--- src/rtl/mem_port_arbiter.sv ---
// mem_port_arbiter
//   Shares the single memory port between the fetch stage (instruction reads)
//   and the memory stage (data reads/writes). One access at a time moves
//   through IDLE -> ISSUE -> WAIT -> DONE. Out-of-range addresses and
//   response timeouts come back as an error flag with the ready pulse.
//   Data requests have priority. A starvation counter lets fetch through
//   after STARVE_MAX back-to-back data grants that fetch sat through.
//
// Handshake: a requester raises req and holds req/addr (plus we/wdata on
//   the data port) stable until it sees its one-cycle ready pulse. err and
//   rdata are valid only with that pulse. In the cycle after ready the
//   requester drops req or presents its next request. On the memory side,
//   mem_en is a one-cycle strobe with mem_we/mem_addr/mem_wdata. mem_ack is
//   a one-cycle completion pulse with mem_rdata, and it is only looked at
//   in WAIT.
//
// Ports:
//   clk, rst_n                   clock, synchronous active-low reset
//   if_req/if_addr               fetch request (read only)
//   if_ready/if_err/if_rdata     fetch completion
//   dm_req/dm_we/dm_addr/dm_wdata data request
//   dm_ready/dm_err/dm_rdata     data completion
//   mem_en/mem_we/mem_addr/mem_wdata  memory access strobe and payload
//   mem_ack/mem_rdata            memory completion
//   busy                         high whenever the FSM is not IDLE
//   fsm_state                    current FSM state (0 IDLE, 1 ISSUE, 2 WAIT, 3 DONE)
module mem_port_arbiter #(
  parameter int ADDR_W     = 64,
  parameter int DATA_W     = 64,
  parameter int MEM_SIZE   = 8192,
  parameter int ACC_BYTES  = 8,
  parameter int TIMEOUT    = 16,
  parameter int STARVE_MAX = 3
) (
  input  logic              clk,
  input  logic              rst_n,
  input  logic              if_req,
  input  logic [ADDR_W-1:0] if_addr,
  output logic              if_ready,
  output logic              if_err,
  output logic [DATA_W-1:0] if_rdata,
  input  logic              dm_req,
  input  logic              dm_we,
  input  logic [ADDR_W-1:0] dm_addr,
  input  logic [DATA_W-1:0] dm_wdata,
  output logic              dm_ready,
  output logic              dm_err,
  output logic [DATA_W-1:0] dm_rdata,
  output logic              mem_en,
  output logic              mem_we,
  output logic [ADDR_W-1:0] mem_addr,
  output logic [DATA_W-1:0] mem_wdata,
  input  logic              mem_ack,
  input  logic [DATA_W-1:0] mem_rdata,
  output logic              busy,
  output logic [1:0]        fsm_state
);

  localparam int TW = $clog2(TIMEOUT + 1);
  localparam int SW = $clog2(STARVE_MAX + 1);
  // Highest legal start address. The check is addr > MAX_ADDR, so that
  // addr + ACC_BYTES never has to be formed and cannot overflow.
  localparam logic [ADDR_W-1:0] MAX_ADDR = ADDR_W'(MEM_SIZE - ACC_BYTES);

  typedef enum logic [1:0] {S_IDLE, S_ISSUE, S_WAIT, S_DONE} state_t;

  state_t            state, state_nx;
  logic              owner_if;   // 1: fetch owns the current access
  logic              lat_we;
  logic              err_flag;
  logic [TW-1:0]     timer;
  logic [SW-1:0]     starve_cnt;
  logic              any_req;
  logic              grant_if;
  logic [ADDR_W-1:0] sel_addr;
  logic              sel_oob;

  // Arbitration and next state.
  always_comb begin
    state_nx = state;
    any_req  = if_req | dm_req;
    grant_if = if_req & (~dm_req | (starve_cnt == SW'(STARVE_MAX)));
    sel_addr = grant_if ? if_addr : dm_addr;
    sel_oob  = (sel_addr > MAX_ADDR);
    case (state)
      S_IDLE:  if (any_req) state_nx = sel_oob ? S_DONE : S_ISSUE;
      S_ISSUE: state_nx = S_WAIT;
      S_WAIT:  if (mem_ack || timer == TW'(TIMEOUT - 1)) state_nx = S_DONE;
      S_DONE:  state_nx = S_IDLE;
      default: state_nx = S_IDLE;
    endcase
  end

  always_ff @(posedge clk) begin
    if (!rst_n) begin
      state      <= S_IDLE;
      owner_if   <= 1'b0;
      lat_we     <= 1'b0;
      err_flag   <= 1'b0;
      timer      <= '0;
      starve_cnt <= '0;
      mem_addr   <= '0;
      mem_wdata  <= '0;
      if_rdata   <= '0;
      dm_rdata   <= '0;
    end else begin
      state <= state_nx;
      case (state)
        S_IDLE: begin
          if (any_req) begin
            owner_if <= grant_if;
            lat_we   <= grant_if ? 1'b0 : dm_we;
            mem_addr <= sel_addr;
            err_flag <= sel_oob;
            if (!grant_if) mem_wdata <= dm_wdata;
            // Counts data grants that fetch had to watch go by.
            if (grant_if || !if_req)
              starve_cnt <= '0;
            else if (starve_cnt != SW'(STARVE_MAX))
              starve_cnt <= starve_cnt + SW'(1);
          end
        end
        S_ISSUE: timer <= '0;
        S_WAIT: begin
          timer <= timer + TW'(1);
          if (mem_ack) begin
            // When ack and timeout coincide, the ack wins.
            err_flag <= 1'b0;
            if (!lat_we) begin
              if (owner_if) if_rdata <= mem_rdata;
              else          dm_rdata <= mem_rdata;
            end
          end else if (timer == TW'(TIMEOUT - 1)) begin
            err_flag <= 1'b1;
          end
        end
        default: ;
      endcase
    end
  end

  // All outputs decode from registered state only.
  assign mem_en    = (state == S_ISSUE);
  assign mem_we    = (state == S_ISSUE) & lat_we;
  assign if_ready  = (state == S_DONE) & owner_if;
  assign dm_ready  = (state == S_DONE) & ~owner_if;
  assign if_err    = if_ready & err_flag;
  assign dm_err    = dm_ready & err_flag;
  assign busy      = (state != S_IDLE);
  assign fsm_state = state;

endmodule

--- config.mk ---
export PLATFORM = asap7
export DESIGN_NAME = mem_port_arbiter
export DESIGN_NICKNAME = d
export VERILOG_FILES = /design/src/rtl/mem_port_arbiter.sv
export SDC_FILE = /design/constraint.sdc
export NUM_CORES = 1
export LEC_CHECK = 0
export CORE_UTILIZATION = 35
export CORNER = BC
export DETAILED_ROUTE_END_ITERATION = 8
export DONT_BUFFER_PORTS = 1
export PLACE_DENSITY = 0.49
export RECOVER_POWER = 25
export SLEW_MARGIN = 25
export SYNTH_ARGS = -nofsm -noshare
export SYNTH_HDL_FRONTEND = slang
export SYNTH_SLANG_ARGS = --single-unit
--- constraint.sdc ---
# times in ps, capacitances in fF
create_clock -name clk -period 199 [get_ports clk]
set_input_delay 9.95 -clock clk [delete_from_list [all_inputs] [get_ports clk]]
set_output_delay 9.95 -clock clk [all_outputs]
set_load 5 [all_outputs]
**Word level (Yosys, flattened, before mapping)**

Cells that the tools add are included.

- $add $sub $neg: 2
- Order comparisons: 1
- Equal/unequal tests: 9
- Muxes and demuxes: 13
- Bitwise logic cells: 12
- Reduce and logical (&&, ||, !) cells: 15

Operators with widths:

| operator | number |
|---|---|
| greater-than comparator 64 x 13 -> 1 bit, second input constant | 1 |
| two-way mux 64 bit | 1 |
| two-way mux 2 bit | 5 |
| one-hot mux 5 bit (2 select lines) | 1 |
| AND reduction 3 bit | 3 |
| one-hot mux 2 bit (4 select lines) | 1 |
| AND reduction 4 bit | 2 |
| nonzero test 2 bit | 4 |
| bitwise AND 1 bit | 6 |
| equality test 2 bit, second input constant | 3 |
| inequality test 2 bit, second input constant | 3 |
| adder 5 x 1 -> 5 bit, second input constant | 1 |
| equality test 5 x 4 -> 1 bit, second input constant | 1 |
| two-way mux 1 bit | 4 |
| NOT 1 bit | 4 |
| AND reduction 2 bit | 2 |
| inequality test 3 bit, second input constant | 1 |
| adder 2 x 1 -> 2 bit, second input constant | 1 |
| equality test 2 x 1 -> 1 bit, second input constant | 1 |
| logical NOT 2 bit | 1 |
| logical OR 1 bit | 2 |
| bitwise OR 1 bit | 2 |
| one-hot mux 1 bit (2 select lines) | 1 |
| logical NOT 1 bit | 1 |

- Register bits after elaboration: 268
- Output and inout port bits: 265
- Logic and storage cells: 62

**Logic depth before layout (Yosys ltp)**

Gate-level depths: netlist (run 1).

- Depth after elaboration: 8
- Mapped depth: 8
- Mapped depth without buffers: 6

**Worst setup path after synthesis (run 1)**

OpenSTA, ideal clock, no wires.

- Path kind: reg2reg
- Start point: reg state[1], in the netlist fsm_state[1]
- End point: reg dm_rdata[21]
- Arrival time: 174.4 ps
- Required time: 183.8 ps
- Path slack: 9.4 ps
- Cell stages (with the launch flop): 8
- Path buffers: 2
- Clock period less this slack: 189.6 ps
- Path through: DFFHQNx1 -> BUFx6f -> INVx6 -> AND2x4 -> AND3x4 -> NAND2x1 -> BUFx3 -> OA211x2

- Cells in the longest elaborated chain, start to end: 2

Ends and longest elaborated chain:

| what | RTL line | RTL |
|---|---|---|
| from (decl) | 67 | `state_t state, state_nx;` |
| from (signal assigned) | 107 | `state <= state_nx;` |
| equality test 2 bit | 108 | `case (state)` |
| AND reduction 4 bit (no line) | - |  |
| to (signal assigned) | 131 | `else dm_rdata <= mem_rdata;` |
| to (decl) | 48 | `output logic [DATA_W-1:0] dm_rdata,` |

Every way passes these cells.
A chain may end at the register's enable or synchronous reset.

**Worst setup path in the final report (run 1)**

- Start point: reg state[1], in the netlist fsm_state[1]
- End point: reg if_rdata[48]

- Cells in the longest elaborated chain, start to end: 2

Ends and longest elaborated chain:

| what | RTL line | RTL |
|---|---|---|
| equality test 2 bit | 108 |  |
| AND reduction 4 bit (no line) | - |  |
| to (signal assigned) | 130 | `if (owner_if) if_rdata <= mem_rdata;` |
| to (decl) | 41 | `output logic [DATA_W-1:0] if_rdata,` |

Every way passes these cells.

==> impl_metrics.csv, run 1 <==
group,metric,value,unit
die,rows,83,
routing,drc_errors,0,
timing,hold_viol_final,183,
power_and_ir_drop,p_clk_frac,0.309,
finish,drive_gt1_frac,0.522,
finish,layoutNonFillerInstCount,2245,
setup_path,critPathLaunchType,"register",
global_routing,grt.overflow.total,0,
power_and_ir_drop,p_per_area,24000,mW/mm2
routing,wl_per_cell,2.65,um
synth,ys_seq_elements,268,
routing,drt_iter0_markers,427,
die,die_area,602,um2
run_status,status,"finished, violations left",
setup_path,cp_data_required_time,256,ps
timing,max-slew-margin-rel,-0.0305,
placed_design,dp_hpwl,3.83,mm
timing,rsz0062_at_grt,"yes",
cts,clk_path_buf_depth,3,
global_routing,grt_usage,0.103,
power_and_ir_drop,switching_share,0.298,
setup_path,crit_path_end_kind,"register",
timing,setup_ws,0.0735,ps
synth,synth.net_count,1689,
finish,syn2layout_area_growth,33.8,%
synth,netlist_area,178,um2
cts,cts_max_level,1,
timing,post-route-period-util,1.00,
die,core,503,um2
placed_design,gp_congestion,0.606,
global_routing,grt_pass1_wl,7.91,mm
worst_hold_path,hold_class,"in -> reg",
setup_path,path_class,"reg -> reg",
timing,tightest_slew,330,ps
routing,wl_m2,2.06,mm
die,io_pins,527,
die,die_x,24.5,um
timing,fin_skew,5.21,ps
cts,cts_buffers,16,
synth,syn_area_per_cell,0.124,um2
power_and_ir_drop,pwr-share-seq,0.417,
timing,hold_slack,-34.4,ps
routing,drt_pre_antenna_iters,6,
finish,finish.instance_area,238,um2
placed_design,placed_area,178,um2
finish,final_nets,2331,
timing,setup_viol,0,
routing,vias,16700,
power_and_ir_drop,intPower,4.00,mW
finish,fillers,2322,
power_and_ir_drop,leakagePower,151,nW
placed_design,post-place-ws,3.45,ps
synth,ys_warn_count,1,
synth,synth_cell_types,31,
finish,num_antenna_cells,0,
power_and_ir_drop,peakVddDrop,11.5,mV
cts,cts_tree,"done",
power_and_ir_drop,power.switching,1.70,mW
die,start_util,0.353,
setup_path,cp_max_fo,39,
placed_design,place_inst,1520,
run_status,violations,"negative hold slack, max-slew violations",
synth,synthCells,1427,
routing,ant_nets,0,
cts,clockRootBuffer,"BUFx8",
global_routing,grt_pass1_vias,13300,
cts,insertion_delay,65,ps
synth,seq_area_frac_synth,0.440,
synth,synth-async-reset-ratio,0,
synth,synth_top_flop_cell,"DFFHQNx1",
flow_run,cap_violations,0,
routing,wl,5.94,mm
die,die_h,24.5,um
setup_path,crit_arrival,256,ps
timing,slew_viol_final,27,
timing,period_needed,199,ps
power_and_ir_drop,pwr-share-comb,0.275,
cts,clkTransAtPathRegs,13,ps
cts,cts_num_sinks,268,
placed_design,port_buffers,0,
global_routing,grt_max_degree,269,
routing,vias_per_cell,7.43,
routing,wl_m3,2.67,mm
timing,clock.fmax,5.03,GHz
routing,wl_m4,875,um
[state kept, by name, summed over array words and instances (netlist names)]
signal and flops:
timer 5, starve_cnt 2, fsm_state 2, if_rdata 64
dm_rdata 64, err_flag 1, owner_if 1, mem_addr 64
mem_wdata 64, lat_we 1
[per-stage QoR]
stage	power, mW	hold slack [ps]	setup TNS [ps]	utilization
global route	5.83	-40.1	-93.7	0.472
floorplan	3.55	21.0	0	-
detailed placement	3.63	21.2	0	0.353
CTS	5.52	-44.3	0	0.415
finish	5.70	-34.4	0	0.472
global placement	3.63	21.1	0	0.353
[placed cells by master (no fill, tap or decap), types with 3 or more instances in the layout]
cell type  synthesis  routed
OA21x2            13      13
INVx3              0       3
BUFx16f            0      15
OR4x1             29      29
BUFx2             93     691
AO22x1             3       3
NOR2x1             6       5
BUFx3             21      32
NAND2x2            0       5
OA211x2          262     262
DFFHQNx1         268     267
AND3x1            74      73
AND4x1             6       6
NAND2x1           71      66
OR3x1             10      10
BUFx24             0       3
BUFx6f            14      24
OAI21x1            3       3
AO21x1           261     261
INVx1            267     264
BUFx8              0       3
AND2x2             5       5
BUFx4f             1       6
AO211x2            6       6
[what timing repair did]
action	CTS	global route
resized for setup	8	18
hold endpoints to repair	268	262
endpoints found under the setup margin	5	167
setup buffers	6	3
hold buffers	312	375
gates cloned	0	1
pin swaps	1	6
[final cells by class]
type	instances	area, um2	area share
timing repair buffer	753	58.1	0.244
sequential	268	78.2	0.329
tap	166	4.84	0.0204
clock inverter	3	0.554	0.00233
inverter	269	11.9	0.0503
clock buffer	25	6.90	0.0290
multi-input combinational	761	77.1	0.325
[cell usage after synthesis (all sizes together) (2+ instances only)]
| library cell | count | area share |
|---|---|---|
| INV | 269 | 0.067 |
| DFFHQN | 268 | 0.44 |
| OA211 | 262 | 0.17 |
| AO21 | 261 | 0.13 |
| BUF | 130 | 0.062 |
| AND3 | 75 | 0.038 |
| NAND2 | 71 | 0.035 |
| OR4 | 29 | 0.017 |
| OA21 | 13 | 0.0075 |
| OR3 | 10 | 0.0049 |
| AND2 | 7 | 0.0041 |
| AND4 | 6 | 0.0034 |
| AO211 | 6 | 0.0079 |
| NOR2 | 6 | 0.0030 |
| AO22 | 3 | 0.0022 |
| OAI21 | 3 | 0.0020 |
| AND5 | 2 | 0.0013 |
[layer usage]
layer / GRT usage / share of wire / vias to the layer above
M7: 0 / 0.00050 / -
M6: 0 / 0.00017 / 2
M5: 0.0355 / 0.057 / 6
M4: 0.0636 / 0.15 / 370
M3: 0.187 / 0.45 / 1524
M2: 0.222 / 0.35 / 8624
M1: - / - / 6163
[power by group through the flow]
| stage | registers, mW | logic [mW] | clock network (mW) |
|---|---|---|---|
| floorplan | 2.43 | 1.11 | 0 |
| global placement | 2.44 | 1.19 | 0 |
| detailed placement | 2.44 | 1.19 | 0 |
| CTS | 2.38 | 1.36 | 1.78 |
| global route | 2.38 | 1.62 | 1.83 |
| finish | 2.37 | 1.57 | 1.76 |
[path summary, 6_finish.rpt]
path	start	endpoint	slack, ps	cells past startpoint
worst max-delay path	fsm_state[1]	if_rdata[48]	0.07	7
worst min-delay path	rst_n	if_rdata[40]	-34	1
worst max register to register	fsm_state[1]	if_rdata[48]	0.07	7
worst min register to register	timer[4]	timer[4]	56	2
[logic make-up (layout without fill, tap and decap cells)]
| group | after synthesis | count (layout) | synth area share |
|---|---|---|---|
| xor gates and xnor gates | 1 | 1 | 0.000903 |
| and+or+nand+nor | 210 | 211 | 0.109 |
| AOI/OAI and AO/OA | 549 | 549 | 0.321 |
| DFF | 268 | 268 | 0.440 |
| buffers and inverters | 399 | 1050 | 0.129 |
[critical path: stages (launching register included)]
cell	delay, ps
DFFHQNx2	45
BUFx4f	19
INVx6	6
AND2x4	15
AND3x4	26
BUFx6f	23
AO21x1	20
OA211x2	19
Note: power is estimated with default switching activity, not from simulation.
==> run 2: changes to the inputs <==
Settings changed: PLACE_DENSITY 0.49 to unset.
==> impl_metrics.csv, run 2 (synthesis results as in run 1) <==
group,metric,value,unit
run_status,status,"finished, violations left",
run_status,violations,"negative hold slack, max-slew violations, negative setup slack",
cts,cts_num_sinks,268,
finish,final_nets,2353,
setup_path,crit_path_end_kind,"register",
finish,syn2layout_area_growth,35.5,%
routing,ant_nets,0,
timing,setup_tns,-3277,ps
placed_design,post-place-ws,1.06,ps
routing,wl,6.03,mm
die,die_area,602,um2
global_routing,grt_usage,0.0976,
setup_path,path_class,"in -> reg",
die,start_util,0.353,
global_routing,grt_util_m4,0.0666,
timing,tightest_slew,365,ps
cts,cts_buffers,16,
die,io_pins,527,
routing,vias_per_cell,7.63,
timing,setup_ws,-54.4,ps
power_and_ir_drop,peakVddDrop,9.21,mV
routing,wl_m3,2.75,mm
finish,layout_commonest_cell,"BUFx2",
worst_hold_path,hold_class,"in -> reg",
power_and_ir_drop,leakagePower,155,nW
timing,period_needed,253,ps
global_routing,grt_pass1_wl,7.65,mm
routing,vias,17300,
placed_design,dp_hpwl,3.63,mm
global_routing,grt_use_m3,0.184,
global_routing,grt.overflow.total,0,
timing,hold_slack,-22.7,ps
setup_path,cp_max_fo,157,
setup_path,worstPathCellList,"BUFx2 -> BUFx16f -> OA211x2",
cts,insertion_delay,66,ps
finish,finish.instance_area,241,um2
timing,clock.fmax,3.95,GHz
timing,slew_viol_final,59,
global_routing,grt_max_degree,269,
setup_path,max_stage_delay,99,ps
setup_path,slowest_stage,"OA211x2",
cts,cts_tree,"done",
flow_run,cap_violations,0,
die,core,503,um2
finish,num_antenna_cells,0,
routing,drt_iter0_markers,436,
cts,clk_path_buf_depth,3,
cts,cts_max_level,1,
timing,post-route-period-util,1.27,
cts,clkTransAtPathRegs,13,ps
finish,final_cell_mix,"695 x BUFx2, 266 x DFFHQNx1, 264 x INVx1, 262 x OA211x2, 261 x AO21x1",
timing,fin_skew,6.41,ps
cts,clockRootBuffer,"BUFx8",
finish,drive_gt1_frac,0.528,
placed_design,port_buffers,0,
setup_path,critical-path-top-delay-family,"compound AO/OA/AOI/OAI gates",
setup_path,worst-path-buf-inv,2,
timing,max-slew-margin-rel,-0.141,
timing,rsz0062_at_grt,"yes",
setup_path,critPathLaunchType,"input port",
global_routing,top_usage_layer,"M2",
die,die_h,24.5,um
timing,hold_viol_final,123,
routing,wl_per_cell,2.66,um
setup_path,cp_data_required_time,257,ps
setup_path,crit_arrival,311,ps
routing,wl_m4,1.06,mm
global_routing,globalRoutem2Util,0.202,
timing,setup_viol,103,
die,rows,83,
routing,drc_errors,0,
power_and_ir_drop,p_per_area,23400,mW/mm2
routing,drt_pre_antenna_iters,4,
routing,wl_m2,1.90,mm
global_routing,grt_pass1_vias,13500,
placed_design,gp_congestion,0.654,
die,die_x,24.5,um
placed_design,placed_area,178,um2
[run 2: what timing repair did]
| item | 4_1_cts | 5_1_grt |
|---|---|---|
| gates cloned | 1 | 7 |
| endpoints found under the hold margin | 268 | 264 |
| setup buffers | 11 | 3 |
| hold buffers | 314 | 379 |
| endpoints found under the setup margin | 6 | 201 |
| pin swaps | 2 | 12 |
| resized for setup | 11 | 46 |
[run 2: report_power, final]
group,total (mW),internal (mW),switching [mW]
Sequential,2.38,2.29,0.0845
Clock,1.60,0.864,0.738
Combinational,1.64,0.769,0.872
Total,5.62,3.93,1.69
[run 2: worst reg2reg max path, delay by kind of cell (launching register included)]
family / cells / stage delay (ps)
buffers and inverters: 4 / 51
AOI/OAI and AO/OA: 3 / 68
DFF: 1 / 44
and+or+nand+nor: 2 / 41
[run 2: worst paths after layout]
path | from | end | slack (ps) | cells after the start
worst max-delay path | rst_n | mem_addr[63] | -54 | 3
worst min-delay path | if_req | starve_cnt[1] | -23 | 2
worst max register to register | fsm_state[1] | err_flag | -7 | 9
worst min register to register | timer[3] | timer[3] | 55 | 2
[run 2: per-stage QoR]
step | total power, mW | cells | utilization | hold WS (ps)
2_1_floorplan | 3.55 | 1427 | - | 21.0
3_3_place_gp | 3.63 | 1523 | 0.354 | 21.1
3_5_place_dp | 3.63 | 1523 | 0.354 | 21.2
4_1_cts | 5.37 | 1876 | 0.416 | -41.0
5_1_grt | 5.75 | 2266 | 0.478 | -33.4
6_report | 5.62 | 2266 | 0.478 | -22.7
[run 2: final cells by class]
| cell class | instances | area, um2 |
|---|---|---|
| inverter | 269 | 12.0 |
| sequential | 268 | 78.2 |
| clock buffer | 24 | 6.14 |
| multi-input combinational | 761 | 77.1 |
| timing repair buffer | 775 | 62.2 |
| fill | 2070 | 263 |
| clock inverter | 3 | 0.277 |
| tap | 166 | 4.84 |
[run 2: per-layer routing]
| layer | part of all wire | vias to the layer above |
|---|---|---|
| M4 | 0.18 | 362 |
| M7 | 0.00033 | - |
| M5 | 0.052 | 12 |
| M1 | - | 6206 |
| M2 | 0.31 | 8805 |
| M3 | 0.46 | 1899 |
| M6 | 0.0015 | 2 |
